==> src/rtl/uart_tx_arb_pkg.sv <==
// Shared types and constants for the line-granular UART transmit arbiter.
package uart_tx_arb_pkg;

  typedef enum logic [0:0] {
    ARB_IDLE   = 1'b0,
    ARB_LOCKED = 1'b1
  } uart_arb_state_e;

  localparam logic [7:0] UartLineEnd = 8'h0A;

endpackage

==> src/rtl/rr_pick.sv <==
// Combinational rotate-priority picker: first set request at or above ptr_i, wrapping.
module rr_pick #(
  parameter int NumReq = 4
) (
  input  logic [NumReq-1:0]         req_i,
  input  logic [$clog2(NumReq)-1:0] ptr_i,
  output logic                      any_o,
  output logic [$clog2(NumReq)-1:0] idx_o
);

  localparam int IdxW = $clog2(NumReq);

  logic [IdxW-1:0] cand;

  // Scan from the far end down so the lowest offset from ptr_i is written last and wins.
  always_comb begin
    any_o = |req_i;
    idx_o = ptr_i;
    cand  = '0;
    for (int k = NumReq - 1; k >= 0; k--) begin
      cand = IdxW'((int'(ptr_i) + k) % NumReq);
      if (req_i[cand]) idx_o = cand;
    end
  end

endmodule

==> src/rtl/uart_tx_arbiter.sv <==
// Shares one UART TX byte port between NumReq requesters, one text line per grant.
// Optional idle-grant release is compiled in with UART_TX_ARB_TIMEOUT_EN.
module uart_tx_arbiter
  import uart_tx_arb_pkg::*;
#(
  parameter int NumReq        = 4,
  parameter int TimeoutCycles = 1024
) (
  input  logic                      clk_i,
  input  logic                      rst_ni,
  input  logic [NumReq-1:0]         req_valid_i,
  input  logic [NumReq-1:0][7:0]    req_data_i,
  output logic [NumReq-1:0]         req_ready_o,
  output logic                      tx_valid_o,
  output logic [7:0]                tx_data_o,
  input  logic                      tx_ready_i,
  output logic [$clog2(NumReq)-1:0] owner_o,
  output logic                      busy_o
);

  localparam int IdxW = $clog2(NumReq);

  if (NumReq < 2 || TimeoutCycles < 1) begin : g_bad_cfg
    $error("uart_tx_arbiter: NumReq must be >= 2 and TimeoutCycles >= 1");
  end

  uart_arb_state_e state_q, state_d;
  logic [IdxW-1:0] owner_q, owner_d;
  logic [IdxW-1:0] rr_ptr_q, rr_ptr_d;

  logic            any_req;
  logic [IdxW-1:0] pick_idx;
  logic            owner_valid;
  logic [7:0]      owner_data;
  logic            xfer;
  logic            line_end;
  logic            timeout;
  logic [IdxW-1:0] next_ptr;

  rr_pick #(
    .NumReq(NumReq)
  ) u_rr_pick (
    .req_i (req_valid_i),
    .ptr_i (rr_ptr_q),
    .any_o (any_req),
    .idx_o (pick_idx)
  );

  // Data path is a pure mux onto the owner; nothing from the owner is registered.
  always_comb begin
    owner_valid = req_valid_i[owner_q];
    owner_data  = req_data_i[owner_q];
    tx_valid_o  = 1'b0;
    tx_data_o   = 8'h00;
    req_ready_o = '0;
    if (state_q == ARB_LOCKED) begin
      tx_valid_o           = owner_valid;
      tx_data_o            = owner_data;
      req_ready_o[owner_q] = tx_ready_i;
    end
    xfer     = (state_q == ARB_LOCKED) && owner_valid && tx_ready_i;
    line_end = xfer && (owner_data == UartLineEnd);
    next_ptr = (owner_q == IdxW'(NumReq - 1)) ? '0 : owner_q + IdxW'(1);
  end

`ifdef UART_TX_ARB_TIMEOUT_EN
  localparam int CntW = $clog2(TimeoutCycles + 1);

  logic [CntW-1:0] idle_cnt_q, idle_cnt_d;

  // A transfer in the threshold cycle keeps the lock; only a stalled cycle releases it.
  always_comb begin
    timeout    = (state_q == ARB_LOCKED) && !xfer && (idle_cnt_q == CntW'(TimeoutCycles));
    idle_cnt_d = '0;
    if ((state_q == ARB_LOCKED) && !xfer && !timeout) idle_cnt_d = idle_cnt_q + CntW'(1);
  end

  always_ff @(posedge clk_i or negedge rst_ni) begin
    if (!rst_ni) idle_cnt_q <= '0;
    else         idle_cnt_q <= idle_cnt_d;
  end
`else
  assign timeout = 1'b0;
`endif

  always_comb begin
    state_d  = state_q;
    owner_d  = owner_q;
    rr_ptr_d = rr_ptr_q;
    case (state_q)
      ARB_IDLE: begin
        if (any_req) begin
          state_d = ARB_LOCKED;
          owner_d = pick_idx;
        end
      end
      ARB_LOCKED: begin
        if (line_end || timeout) begin
          state_d  = ARB_IDLE;
          rr_ptr_d = next_ptr;
        end
      end
      default: state_d = ARB_IDLE;
    endcase
  end

  always_ff @(posedge clk_i or negedge rst_ni) begin
    if (!rst_ni) begin
      state_q  <= ARB_IDLE;
      owner_q  <= '0;
      rr_ptr_q <= '0;
    end else begin
      state_q  <= state_d;
      owner_q  <= owner_d;
      rr_ptr_q <= rr_ptr_d;
    end
  end

  assign busy_o  = (state_q == ARB_LOCKED);
  assign owner_o = owner_q;

endmodule

==> config.mk <==
export PLATFORM = ihp-sg13g2
export DESIGN_NAME = uart_tx_arbiter
export DESIGN_NICKNAME = d
export VERILOG_FILES = /design/src/rtl/uart_tx_arb_pkg.sv /design/src/rtl/rr_pick.sv /design/src/rtl/uart_tx_arbiter.sv
export SDC_FILE = /design/constraint.sdc
export NUM_CORES = 1
export LEC_CHECK = 0
export BUFFER_PORTS_ARGS = -buffer_cell sg13g2_buf_2
export CAP_MARGIN = 30
export CORE_AREA = 24 24 87 90
export CTS_BUF_LIST = sg13g2_buf_2 sg13g2_buf_4 sg13g2_buf_8
export CTS_CLUSTER_SIZE = 8
export DETAILED_ROUTE_END_ITERATION = 12
export DIE_AREA = 0 0 111 114
export PLACE_DENSITY = 0.65
export SYNTH_ARGS = -nofsm -noshare
export SYNTH_HDL_FRONTEND = slang
export SYNTH_SLANG_ARGS = --single-unit
==> constraint.sdc <==
create_clock -name clk_i -period 3.04 [get_ports clk_i]
set_input_delay 0.608 -clock clk_i [delete_from_list [all_inputs] [get_ports clk_i]]
set_output_delay 0.608 -clock clk_i [all_outputs]
set_load 0.05 [all_outputs]
==> ihp-sg13g2_excerpts/config.mk <==
# From ihp-sg13g2/config.mk (excerpt)
# A value set with ?= is a default, which the design's own settings replace.
export DONT_USE_CELLS += \
sg13g2_lgcp_1 \
sg13g2_sighold \
sg13g2_slgcp_1 \
sg13g2_dfrbp_2
export IO_PLACER_V ?= Metal2
export IO_PLACER_H ?= Metal3
export MIN_ROUTING_LAYER    ?= Metal2
export MAX_ROUTING_LAYER    ?= Metal5
==> ihp-sg13g2_excerpts/tech.lef <==
# From ihp-sg13g2/lef/sg13g2_tech.lef (excerpt)
LAYER Metal1
  TYPE ROUTING ;
  DIRECTION HORIZONTAL ;
  PITCH 0.42 ;
  WIDTH 0.16 ;
END Metal1
LAYER Metal2
  TYPE ROUTING ;
  DIRECTION VERTICAL ;
  PITCH 0.48 ;
  WIDTH 0.20 ;
END Metal2
LAYER Metal3
  TYPE ROUTING ;
  DIRECTION HORIZONTAL ;
  PITCH 0.42 ;
  WIDTH 0.20 ;
END Metal3
LAYER Metal4
  TYPE ROUTING ;
  DIRECTION VERTICAL ;
  PITCH 0.48 ;
  WIDTH 0.20 ;
END Metal4
LAYER Metal5
  TYPE ROUTING ;
  DIRECTION HORIZONTAL ;
  PITCH 0.42 ;
  WIDTH 0.20 ;
END Metal5
# From ihp-sg13g2/lef/sg13g2_stdcell.lef (excerpt)
SITE CoreSite
  CLASS CORE ;
  SIZE 0.48 BY 3.78 ;
END CoreSite
==> ihp-sg13g2_excerpts/setRC.tcl <==
# From ihp-sg13g2/setRC.tcl (excerpt)
# Resistance in kohm and capacitance in pF, per um of wire. Final timing uses extracted values instead.
set_layer_rc -layer Metal2 -resistance 2.53519E-03 -capacitance 1.69121E-04
set_layer_rc -layer Metal3 -resistance 1.54329E-03 -capacitance 1.82832E-04
set_layer_rc -layer Metal4 -resistance 6.31424E-04 -capacitance 1.66454E-04
set_layer_rc -layer Metal5 -resistance 6.84051E-04 -capacitance 8.57431E-05
set_wire_rc -signal -resistance 2.07259E-03 -capacitance 1.73072E-04
set_wire_rc -clock -resistance 2.48603E-03 -capacitance 1.44812E-04
==> ihp-sg13g2_excerpts/cells.lib <==
/* Parts of the Liberty data used for synthesis and timing (excerpt, values as in the source). It
   holds, for a selection of cell families, the type with the most instances after synthesis (run
   1). Some cells of the worst setup path after synthesis (run 1) are included. Some of that path's
   arcs have their delay table, with only the index points near the path's slews and loads. The
   other tables are samples, cut to their first index points. Everything else is left out. */
/* ihp-sg13g2/lib/sg13g2_stdcell_typ_1p20V_25C.lib */
library (sg13g2_stdcell_typ_1p20V_25C) {
  delay_model : table_lookup;
  capacitive_load_unit (1,pf);
  leakage_power_unit : "1pW";
  time_unit : "1ns";
  voltage_unit : "1V";
  nom_temperature : 25;
  nom_voltage : 1.2;
  operating_conditions (sg13g2_stdcell_typ_1p20V_25C) {
    process : 1;
    temperature : 25;
    voltage : 1.2;
  }
  power_lut_template (POWER_7x7ds1) {
    variable_1 : input_transition_time;
    variable_2 : total_output_net_capacitance;
  }
  lu_table_template (TIMING_DELAY_7x7ds1) {
    variable_1 : input_net_transition;
    variable_2 : total_output_net_capacitance;
  }
  cell (sg13g2_and2_1) {
    area : 9.072;
    cell_leakage_power : 137.61;
    pin (X) {
      direction : "output";
      function : "(A*B)";
    }
    pin (A) {
      direction : "input";
      capacitance : 0.00254256;
    }
    pin (B) {
      direction : "input";
      capacitance : 0.00253612;
    }
  }
  cell (sg13g2_dfrbpq_1) {
    area : 48.9888;
    cell_leakage_power : 510.516;
    pin (Q) {
      direction : "output";
      function : "IQ";
    }
    pin (CLK) {
      direction : "input";
      capacitance : 0.00276968;
    }
    pin (D) {
      direction : "input";
      capacitance : 0.00141962;
    }
    pin (RESET_B) {
      direction : "input";
      capacitance : 0.00508666;
    }
    ff (IQ,IQN) {
      clear : "RESET_B'";
      clocked_on : "CLK";
      next_state : "D";
    }
  }
  cell (sg13g2_mux4_1) {
    area : 38.1024;
    cell_leakage_power : 464.975;
    pin (X) {
      direction : "output";
      function : "(A0*(!S0*!S1))+(A1*(S0*!S1))+(A2*(!S0*S1))+(A3*(S0*S1))";
      internal_power () {
        related_pin : "S1";
        rise_power (POWER_7x7ds1) {
          index_1 ("0.0186, 0.0966, 0.174");
          index_2 ("0.001, 0.0234");
          values ( \
            "0.00743647, 0.00773567", \
            "0.00772987, 0.00809227", \
            "0.00800182, 0.00827592" \
          );
        }
      }
    }
    pin (A0) {
      direction : "input";
      capacitance : 0.0027824;
    }
    pin (A1) {
      direction : "input";
      capacitance : 0.00275974;
    }
    pin (A2) {
      direction : "input";
      capacitance : 0.00278105;
    }
    pin (A3) {
      direction : "input";
      capacitance : 0.00284281;
    }
    pin (S0) {
      direction : "input";
      capacitance : 0.00824878;
    }
    pin (S1) {
      direction : "input";
      capacitance : 0.00501805;
    }
  }
  cell (sg13g2_nand2_1) {
    area : 7.2576;
    pin (Y) {
      direction : "output";
      function : "!(A*B)";
      timing () {
        related_pin : "B";
        timing_sense : negative_unate;
        timing_type : combinational;
        cell_fall (TIMING_DELAY_7x7ds1) {
          index_1 ("0.0186, 0.0966");
          index_2 ("0.001, 0.0234");
          values ( \
            "0.0350609, 0.128175", \
            "0.0596944, 0.16506" \
          );
        }
      }
    }
    pin (A) {
      direction : "input";
      capacitance : 0.00288593;
    }
    pin (B) {
      direction : "input";
      capacitance : 0.00297812;
    }
  }
  cell (sg13g2_nor2_1) {
    area : 7.2576;
    cell_leakage_power : 82.9235;
    pin (Y) {
      direction : "output";
      function : "!(A+B)";
    }
    pin (A) {
      direction : "input";
      capacitance : 0.00304068;
    }
    pin (B) {
      direction : "input";
      capacitance : 0.00291906;
    }
  }
  cell (sg13g2_nor3_1) {
    area : 9.072;
    pin (Y) {
      direction : "output";
      function : "!(A+B+C)";
      timing () {
        related_pin : "C";
        timing_sense : negative_unate;
        timing_type : combinational;
        cell_rise (TIMING_DELAY_7x7ds1) {
          index_1 ("0.0966, 0.174");
          index_2 ("0.039, 0.0648, 0.108");
          values ( \
            "0.42247, 0.648649, 1.02742", \
            "0.452484, 0.678887, 1.0568" \
          );
        }
      }
    }
    pin (A) {
      direction : "input";
      capacitance : 0.00301098;
    }
    pin (B) {
      direction : "input";
      capacitance : 0.00302226;
    }
    pin (C) {
      direction : "input";
      capacitance : 0.00289876;
    }
  }
}
# Use of the excerpt's cells after synthesis (run 1)

Cells by type:

| library cell                  | number | total area (um^2) |
|---|---|---|
| mux4_1                        | 9      | 342.9 |
| and2_1                        | 9      | 81.6 |
| nor2_1                        | 6      | 43.5 |
| dfrbpq_1                      | 5      | 244.9 |
| nor3_1                        | 2      | 18.1 |
| nand2_1                       | 1      | 7.3 |
| types not in the excerpt (17) | 35     | 446.3 |
| total                         | 67     | 1184.8 |

# Cell delays on the worst setup path before layout (run 1)

No wires, ideal clock.

Path type: input port to output port
Input arrival: 0.6080 ns

Arcs:

| library cell | arc    | edges        | input slew (ns) | load (pF) | cell delay (ns) |
|---|---|---|---|---|---|
| nand2_1      | B to Y | rise to fall | 0.0000          | 0.0115    | 0.0713 |
| nor3_1       | C to Y | fall to rise | 0.1153          | 0.0500    | 0.5262 |

Data arrival time: 1.2055 ns
Data required time: 2.4320 ns
Slack: 1.2265 ns

==> flow_summary.json, run 1 <==
{
  "reg2reg_to": "rr_ptr_q[1]",
  "routed_wl_mm": 3.88,
  "grt_max_degree": 9,
  "holdWs_ns": 0.340,
  "fin_setup_tns_ns": 0,
  "fin_nets": 164,
  "fin_skew_ns": 0.00144,
  "slew_headroom": 0.886,
  "grt-ovfl-total": 0,
  "worstHoldStart": "rr_ptr_q[0]",
  "finalCriticalPeriod_ns": 1.97,
  "crit_type": "flop to output port",
  "hold_viol_final": 0,
  "coreArea_mm2": 0.00380,
  "crit_required_ns": 2.43,
  "synth.ff_latch_count": 5,
  "tightest_slew_ns": 0.287,
  "drc": 0,
  "min_period_over_period": 0.648,
  "ys_warn_count": 1,
  "die-area_mm2": 0.0127,
  "vias_per_cell": 5.46,
  "grt_pass1_vias": 766,
  "finalPower_mw": 0.694,
  "first_iter_violations": 31,
  "ir_drop_mv": 0.924,
  "clock_sinks": 5,
  "num_rows": 16,
  "r2r-start": "owner_o[1]",
  "grt_antenna_before_repair": 0,
  "end_kind": "output port",
  "cts_buffers": 3,
  "holdPathStages": 1,
  "cts.root.buffer_cell": "buf_2",
  "post-cts-setup-buffer-count": 0,
  "worstHoldEndpoint": "rr_ptr_q[0]",
  "ys_seq_area_frac": 0.207,
  "r2r_slack_ns": 1.33,
  "rr_worst_depth": 7,
  "rsz0062_at_grt": "no",
  "clkSlewWorstSetupHoldPaths_ns": 0.04,
  "io_pins": 55,
  "antenna_cells": 0,
  "outcome": "finished clean",
  "drv_fanout": 0,
  "area_growth_syn_to_layout_pct": 36.9,
  "arrival_ns": 1.36,
  "fmax_mhz": 508,
  "p_leak_nw": 144,
  "final_cell_mix": "57 x buf_2, 9 x mux4_1, 9 x and2_1",
  "gp_congestion": 0.586,
  "start_kind": "flop",
  "drv_cap": 0,
  "grt_pass1_wl_mm": 5.73,
  "drv_slew": 0,
  "cts_max_path_buffers": 2,
  "tapCellCount": 0,
  "clk_latency_ns": 0.14,
  "die_y_um": 114,
  "dp_hpwl_mm": 3.45,
  "synth_cell_types": 23,
  "ctsHoldBuffers": 0,
  "postRouteAntennaNets": 0,
  "synth_area_mm2": 0.00118,
  "port_buffers": 54,
  "vias": 677,
  "setup_viol": 0,
  "hold_path.class": "flop to flop",
  "first_pass_iters": 3,
  "synthesis.nets": 106,
  "power.density_mw_per_mm2": 428,
  "worstPathMaxFanout": 7,
  "drive_above_1_share": 0.476,
  "post_cts_resize_count": 0,
  "wire_per_inst_um": 31.3,
  "syn_area_per_cell_um2": 17.7,
  "tritoncts": "done",
  "fp.dieW_um": 111,
  "grt_use_total": 0.0431,
  "initial_utilization": 0.312,
  "syn-instance-count": 67,
  "h-tree-depth": 1,
  "layout_commonest_cell": "buf_2"
}
## cells in the mapped netlist (all sizes together)
library cell | count | area share
xor2 | 1 | 0.012
mux4 | 9 | 0.29
nor2 | 6 | 0.037
dfrbpq | 5 | 0.21
o21ai | 4 | 0.031
nor2b | 2 | 0.018
buf | 5 | 0.096
a221oi | 1 | 0.012
nand3 | 1 | 0.0077
nand3b | 2 | 0.021
a21o | 2 | 0.021
inv | 5 | 0.023
nor4 | 1 | 0.018
nand2 | 1 | 0.0061
and2 | 9 | 0.069
nand2b | 2 | 0.015
mux2 | 4 | 0.061
nor3 | 2 | 0.015
a21oi | 5 | 0.038
## critical path: stages, from the launching register on
cell and delay, ns:
dfrbpq_1 0.25, buf_1 0.20, buf_1 0.25, mux4_1 0.31, and2_1 0.09, buf_2 0.13
## worst max-delay path by stage
stage | start | end | slack (ns) | cells past startpoint
detailed placement | owner_o[1] | tx_data_o[7] | 1.22 | 5
floorplan | tx_ready_i | req_ready_o[0] | 1.23 | 2
CTS | owner_o[1] | tx_data_o[7] | 1.06 | 5
global placement | owner_o[1] | tx_data_o[7] | 1.26 | 5
global route | owner_o[1] | tx_data_o[7] | 0.98 | 5
finish | owner_o[1] | tx_data_o[7] | 1.07 | 5
## layer usage
layer / vias up / global-route usage / routed length (um)
Metal1: 370 / - / -
Metal2: 307 / 0.114 / 2300
Metal3: 0 / 0.0651 / 1580
Metal4: 0 / 0 / 0
Metal5: - / 0 / 0
## stage by stage
step	cell area [um^2]	utilization	worst slack, ns	instances
2_1_floorplan	1180	-	1.23	67
3_3_place_gp	1590	0.418	1.26	120
3_5_place_dp	1590	0.418	1.22	120
4_1_cts	1620	0.427	1.06	124
5_1_grt	1620	0.427	0.976	124
6_report	1620	0.427	1.07	124
## area by class of cell
cell class | count | area [um^2]
clock buffer | 3 | 27.2
clock inverter | 1 | 5.44
fill | 252 | 2180
inverter | 5 | 27.2
multi-input combinational | 52 | 798
sequential | 5 | 245
timing repair buffer | 58 | 519
## cells by family (layout without fill, tap and decap cells)
family                 after synthesis  in the layout  synth area share
XOR/XNOR                             1              1            0.0123
buffers and inverters               10             67             0.119
AO/OA/AOI/OAI                       12             12             0.103
multiplexers                        13             13             0.351
flip-flops                           5              5             0.207
AND/OR/NAND/NOR                     26             26             0.208
## report_power, final
part	internal [mW]	total (mW)	switching (mW)
Combinational	0.224	0.517	0.294
Sequential	0.116	0.140	0.0241
Clock	0.0203	0.0365	0.0161
Total	0.360	0.694	0.334
## state kept, by name, indices dropped and copies added (netlist names)
signal and cells:
busy_o 1, owner_o 2, rr_ptr_q 2
Power figures use the tool's default switching activity.
==> inputs of run 2 (changes only) <==
==> constraint.sdc (replaced) <==
create_clock -name clk_i -period 1.9 [get_ports clk_i]
set_input_delay 0.38 -clock clk_i [delete_from_list [all_inputs] [get_ports clk_i]]
set_output_delay 0.38 -clock clk_i [all_outputs]
set_load 0.05 [all_outputs]
==> flow_summary.json, run 2 (same netlist as run 1, synthesis figures left out) <==
{
  "p_leak_nw": 143,
  "hold_viol_final": 0,
  "outcome": "finished clean",
  "nFillCells": 251,
  "final_cell_mix": "57 x buf_2, 9 x mux4_1, 9 x and2_1",
  "finalCriticalPeriod_ns": 1.52,
  "gp_congestion": 0.581,
  "ctsHoldBuffers": 0,
  "post-cts-setup-buffer-count": 0,
  "routed_wl_mm": 3.78,
  "fin_nets": 165,
  "setup_viol": 0,
  "grt_pass1_vias": 731,
  "grt_pass1_wl_mm": 5.44,
  "num_rows": 16,
  "arrival_ns": 1.14,
  "ir_drop_mv": 3.25,
  "grt-ovfl-total": 0,
  "grt_antenna_before_repair": 0,
  "dp_cells": 121,
  "start_kind": "flop",
  "critPathSlowestCell": "dfrbpq_1",
  "tightest_slew_ns": 0.233,
  "multi_input_area_um2": 798,
  "postRouteAntennaNets": 0,
  "power.density_mw_per_mm2": 688,
  "coreArea_mm2": 0.00380,
  "final_cells": 125,
  "drive_above_1_share": 0.472,
  "min_period_over_period": 0.800,
  "first_iter_violations": 21,
  "drv_slew": 0,
  "clock_sinks": 5,
  "rsz0062_at_grt": "no",
  "cts_buffers": 3,
  "die_y_um": 114,
  "antenna_cells": 0,
  "slowest_delay_ns": 0.33,
  "holdWs_ns": 0.336,
  "clkSlewWorstSetupHoldPaths_ns": 0.04,
  "dp_hpwl_mm": 3.41,
  "tapCellCount": 0,
  "crit_chain": "buf_1 -> mux4_1 -> and2_1 -> buf_2",
  "cts_max_path_buffers": 2,
  "drv_cap": 0,
  "initial_utilization": 0.312,
  "crit_type": "flop to output port",
  "drc": 0,
  "cts.root.buffer_cell": "buf_2",
  "first_pass_iters": 4,
  "fp.dieW_um": 111,
  "worstHoldStart": "rr_ptr_q[0]",
  "slew_headroom": 0.907,
  "wire_per_inst_um": 30.3,
  "tritoncts": "done",
  "worstPathMaxFanout": 7,
  "fin_setup_tns_ns": 0,
  "r2r-start": "owner_o[1]",
  "holdPathStages": 1,
  "grt_use_total": 0.0408,
  "hold_path.class": "flop to flop",
  "clk_latency_ns": 0.15,
  "die-area_mm2": 0.0127,
  "port_buffers": 54,
  "vias_per_cell": 5.31,
  "io_pins": 55,
  "layout_commonest_cell": "buf_2",
  "fin_skew_ns": 0.00587,
  "drv_fanout": 0,
  "critPathLaunch": "owner_o[1]",
  "ff_latch_area_um2": 245,
  "crit_required_ns": 1.52,
  "fmax_mhz": 657,
  "h-tree-depth": 1,
  "grt_max_degree": 9,
  "post_cts_resize_count": 0,
  "end_kind": "output port",
  "vias": 664,
  "area_growth_syn_to_layout_pct": 37.5,
  "rr_worst_depth": 6
}
-- run 2: cell types whose count changed in the layout (fill, tap and decap cells not counted) --
cell   change
buf_1      +1
-- run 2: report_power, final --
| group | switching (mW) | internal (mW) |
|---|---|---|
| clock | 0.0296 | 0.0326 |
| combinational | 0.473 | 0.360 |
| sequential | 0.0399 | 0.185 |
-- run 2: area by class of cell --
cell class,count,share of cell area
multi-input combinational,52,0.490
timing repair buffer,59,0.323
sequential,5,0.150
clock buffer,3,0.0167
inverter,5,0.0167
clock inverter,1,0.00334
-- run 2: critical path, delay by kind of cell (launching register included) --
family | cells | cell delay, ns
buf+inv | 2 | 0.33
flops | 1 | 0.33
mux | 1 | 0.26
simple gates | 1 | 0.08
-- run 2: path summary, 6_finish.rpt --
path	end	slack, ns
min in group asynchronous	rr_ptr_q[0]	0.45
min reg2reg	rr_ptr_q[0]	0.34
max reg2reg	rr_ptr_q[0]	0.48
min	rr_ptr_q[0]	0.34
max in group asynchronous	owner_o[0]	1.42
max	tx_valid_o	0.38
-- run 2: metal layers --
layer / GRT usage / routed length (um) / up-vias
Metal1: - / - / 373
Metal2: 0.110 / 2260 / 287
Metal3: 0.0602 / 1520 / 4
Metal4: 0 / 6 / 0
Metal5: 0 / 0 / -
-- run 2: stage by stage --
stage	util	total power, mW	worst slack, ns	area, um^2
3_5_place_dp	0.420	1.07	0.455	1600
6_report	0.428	1.12	0.379	1630
4_1_cts	0.428	1.13	0.365	1630
5_1_grt	0.428	1.18	0.298	1630
2_1_floorplan	-	0.919	0.415	1180
3_3_place_gp	0.420	1.06	0.461	1600
==> inputs of run 3 (changes only) <==
--- a/config.mk
+++ b/config.mk
@@ -12,7 +12,7 @@
 export CTS_CLUSTER_SIZE = 8
 export DETAILED_ROUTE_END_ITERATION = 12
 export DIE_AREA = 0 0 111 114
-export PLACE_DENSITY = 0.65
+export PLACE_DENSITY = 0.67
 export SYNTH_ARGS = -nofsm -noshare
 export SYNTH_HDL_FRONTEND = slang
 export SYNTH_SLANG_ARGS = --single-unit
==> constraint.sdc (replaced) <==
create_clock -name clk_i -period 1.26 [get_ports clk_i]
set_input_delay 0.252 -clock clk_i [delete_from_list [all_inputs] [get_ports clk_i]]
set_output_delay 0.252 -clock clk_i [all_outputs]
set_load 0.05 [all_outputs]
==> flow_summary.json, run 3 (same netlist as run 1, synthesis figures left out) <==
{
  "rsz0062_at_grt": "yes",
  "grt_pass1_wl_mm": 5.75,
  "start_kind": "flop",
  "postRouteAntennaNets": 0,
  "first_iter_violations": 34,
  "antenna_cells": 0,
  "h-tree-depth": 1,
  "hold_viol_final": 0,
  "dp_slack_ns": 0.0152,
  "port_buffers": 54,
  "io_pins": 55,
  "critPathLaunch": "owner_o[1]",
  "finalCriticalPeriod_ns": 1.23,
  "switching_share": 0.461,
  "clk_latency_ns": 0.14,
  "power.switching_mw": 0.835,
  "final_cells": 136,
  "first_pass_iters": 4,
  "dp_hpwl_mm": 3.53,
  "drv_cap": 0,
  "clock_sinks": 5,
  "rr_worst_depth": 6,
  "routed-wl-metal4_um": 36,
  "gp_congestion": 0.545,
  "final_cell_mix": "59 x buf_2, 10 x buf_1, 9 x mux4_1, 9 x and2_1",
  "outcome": "finished clean",
  "coreArea_mm2": 0.00380,
  "tightest_slew_ns": 0.195,
  "routed_wl_mm": 3.95,
  "wl_metal3_mm": 1.41,
  "die_y_um": 114,
  "reg2reg_to": "rr_ptr_q[1]",
  "fp.dieW_um": 111,
  "r2r_slack_ns": 0.03,
  "grt_max_degree": 8,
  "min_period_over_period": 0.976,
  "fin_skew_ns": 0.00221,
  "wire_per_inst_um": 29.1,
  "grt_pass1_vias": 756,
  "drv_fanout": 0,
  "hold_path.class": "primary input to asynchronous set/reset pin",
  "clkPwrFrac": 0.048,
  "ctsHoldBuffers": 0,
  "fmax_mhz": 813,
  "drv_slew": 0,
  "tapCellCount": 0,
  "critPathSlowestCell": "nor4_2",
  "grt_use_total": 0.0430,
  "tritoncts": "done",
  "setup_viol": 0,
  "crit_type": "flop to flop",
  "fin_nets": 176,
  "grt_antenna_before_repair": 0,
  "slowest_delay_ns": 0.21,
  "combPwrFrac": 0.768,
  "cts_max_path_buffers": 2,
  "crit_buf_inv": 1,
  "grt-ovfl-total": 0,
  "ir_drop_mv": 6.32,
  "drive_above_1_share": 0.507,
  "clkSlewWorstSetupHoldPaths_ns": 0.04,
  "layout_commonest_cell": "buf_2",
  "path_delay_family": "simple AND/OR/NAND/NOR gates",
  "arrival_ns": 1.25,
  "path_depth": 6,
  "worstPathMaxFanout": 4,
  "r2r-start": "owner_o[1]",
  "fin_ws_ns": 0.0301,
  "cts_buffers": 3,
  "cts.root.buffer_cell": "buf_2",
  "die-area_mm2": 0.0127,
  "intPower_mw": 0.978,
  "crit_end": "rr_ptr_q[1]",
  "vias": 723,
  "p_seq_frac": 0.184,
  "slew_headroom": 0.922,
  "p_leak_nw": 135,
  "crit_chain": "buf_8 -> mux4_1 -> nor2b_2 -> nand3b_1 -> nor4_2 -> mux2_1",
  "vias_per_cell": 5.32,
  "end_kind": "flop",
  "drc": 0,
  "num_rows": 16,
  "crit_required_ns": 1.28,
  "dp_cells": 127,
  "wl_metal2_mm": 2.51,
  "area_growth_syn_to_layout_pct": 50.8,
  "initial_utilization": 0.312,
  "power.density_mw_per_mm2": 1010
}
[run 3: layout make-up]
type / instances / area [um^2]
Fill cell: 247 / 2020
Multi-Input combinational cell: 52 / 813
Clock inverter: 1 / 5.44
Inverter: 5 / 27.2
Clock buffer: 3 / 27.2
Timing Repair Buffer: 70 / 666
Sequential cell: 5 / 249
[run 3: through the flow]
| stage | area, um^2 | utilization | hold WS, ns | setup TNS [ns] | power [mW] |
|---|---|---|---|---|---|
| 2_1_floorplan | 1210 | - | 0.299 | 0 | 1.41 |
| 3_3_place_gp | 1680 | 0.441 | 0.321 | 0 | 1.64 |
| 3_5_place_dp | 1680 | 0.441 | 0.320 | 0 | 1.65 |
| 4_1_cts | 1740 | 0.458 | 0.319 | 0 | 1.78 |
| 5_1_grt | 1790 | 0.470 | 0.321 | -0.0666 | 1.91 |
| 6_report | 1790 | 0.470 | 0.323 | 0 | 1.81 |
[run 3: how the worst min path moves through the flow]
| stage | slack, ns | endpoint |
|---|---|---|
| detailed placement | 0.32 | rr_ptr_q[0] |
| finish | 0.32 | owner_o[0] |
| floorplan | 0.30 | rr_ptr_q[0] |
| global route | 0.32 | owner_o[0] |
| CTS | 0.32 | busy_o |
| global placement | 0.32 | rr_ptr_q[0] |
[run 3: repair_timing]
action	4_1_cts	5_1_grt
endpoints found under the hold margin	0	0
resized for setup	3	2
setup endpoints to repair	3	5
setup buffers	1	4
pin swaps	0	1
[run 3: power groups by stage]
stage	Combinational (mW)	Clock [mW]	Sequential, mW
global route	1.47	0.0993	0.341
global placement	1.29	0	0.355
CTS	1.35	0.0915	0.338
finish	1.39	0.0875	0.334
floorplan	1.04	0	0.375
detailed placement	1.30	0	0.355
[run 3: per-layer routing]
| layer | part of all wire | GRT usage | up-vias |
|---|---|---|---|
| Metal2 | 0.63 | 0.126 | 321 |
| Metal4 | 0.0091 | 0 | 0 |
| Metal1 | - | - | 394 |
| Metal3 | 0.36 | 0.0554 | 8 |
| Metal5 | 0 | 0 | - |
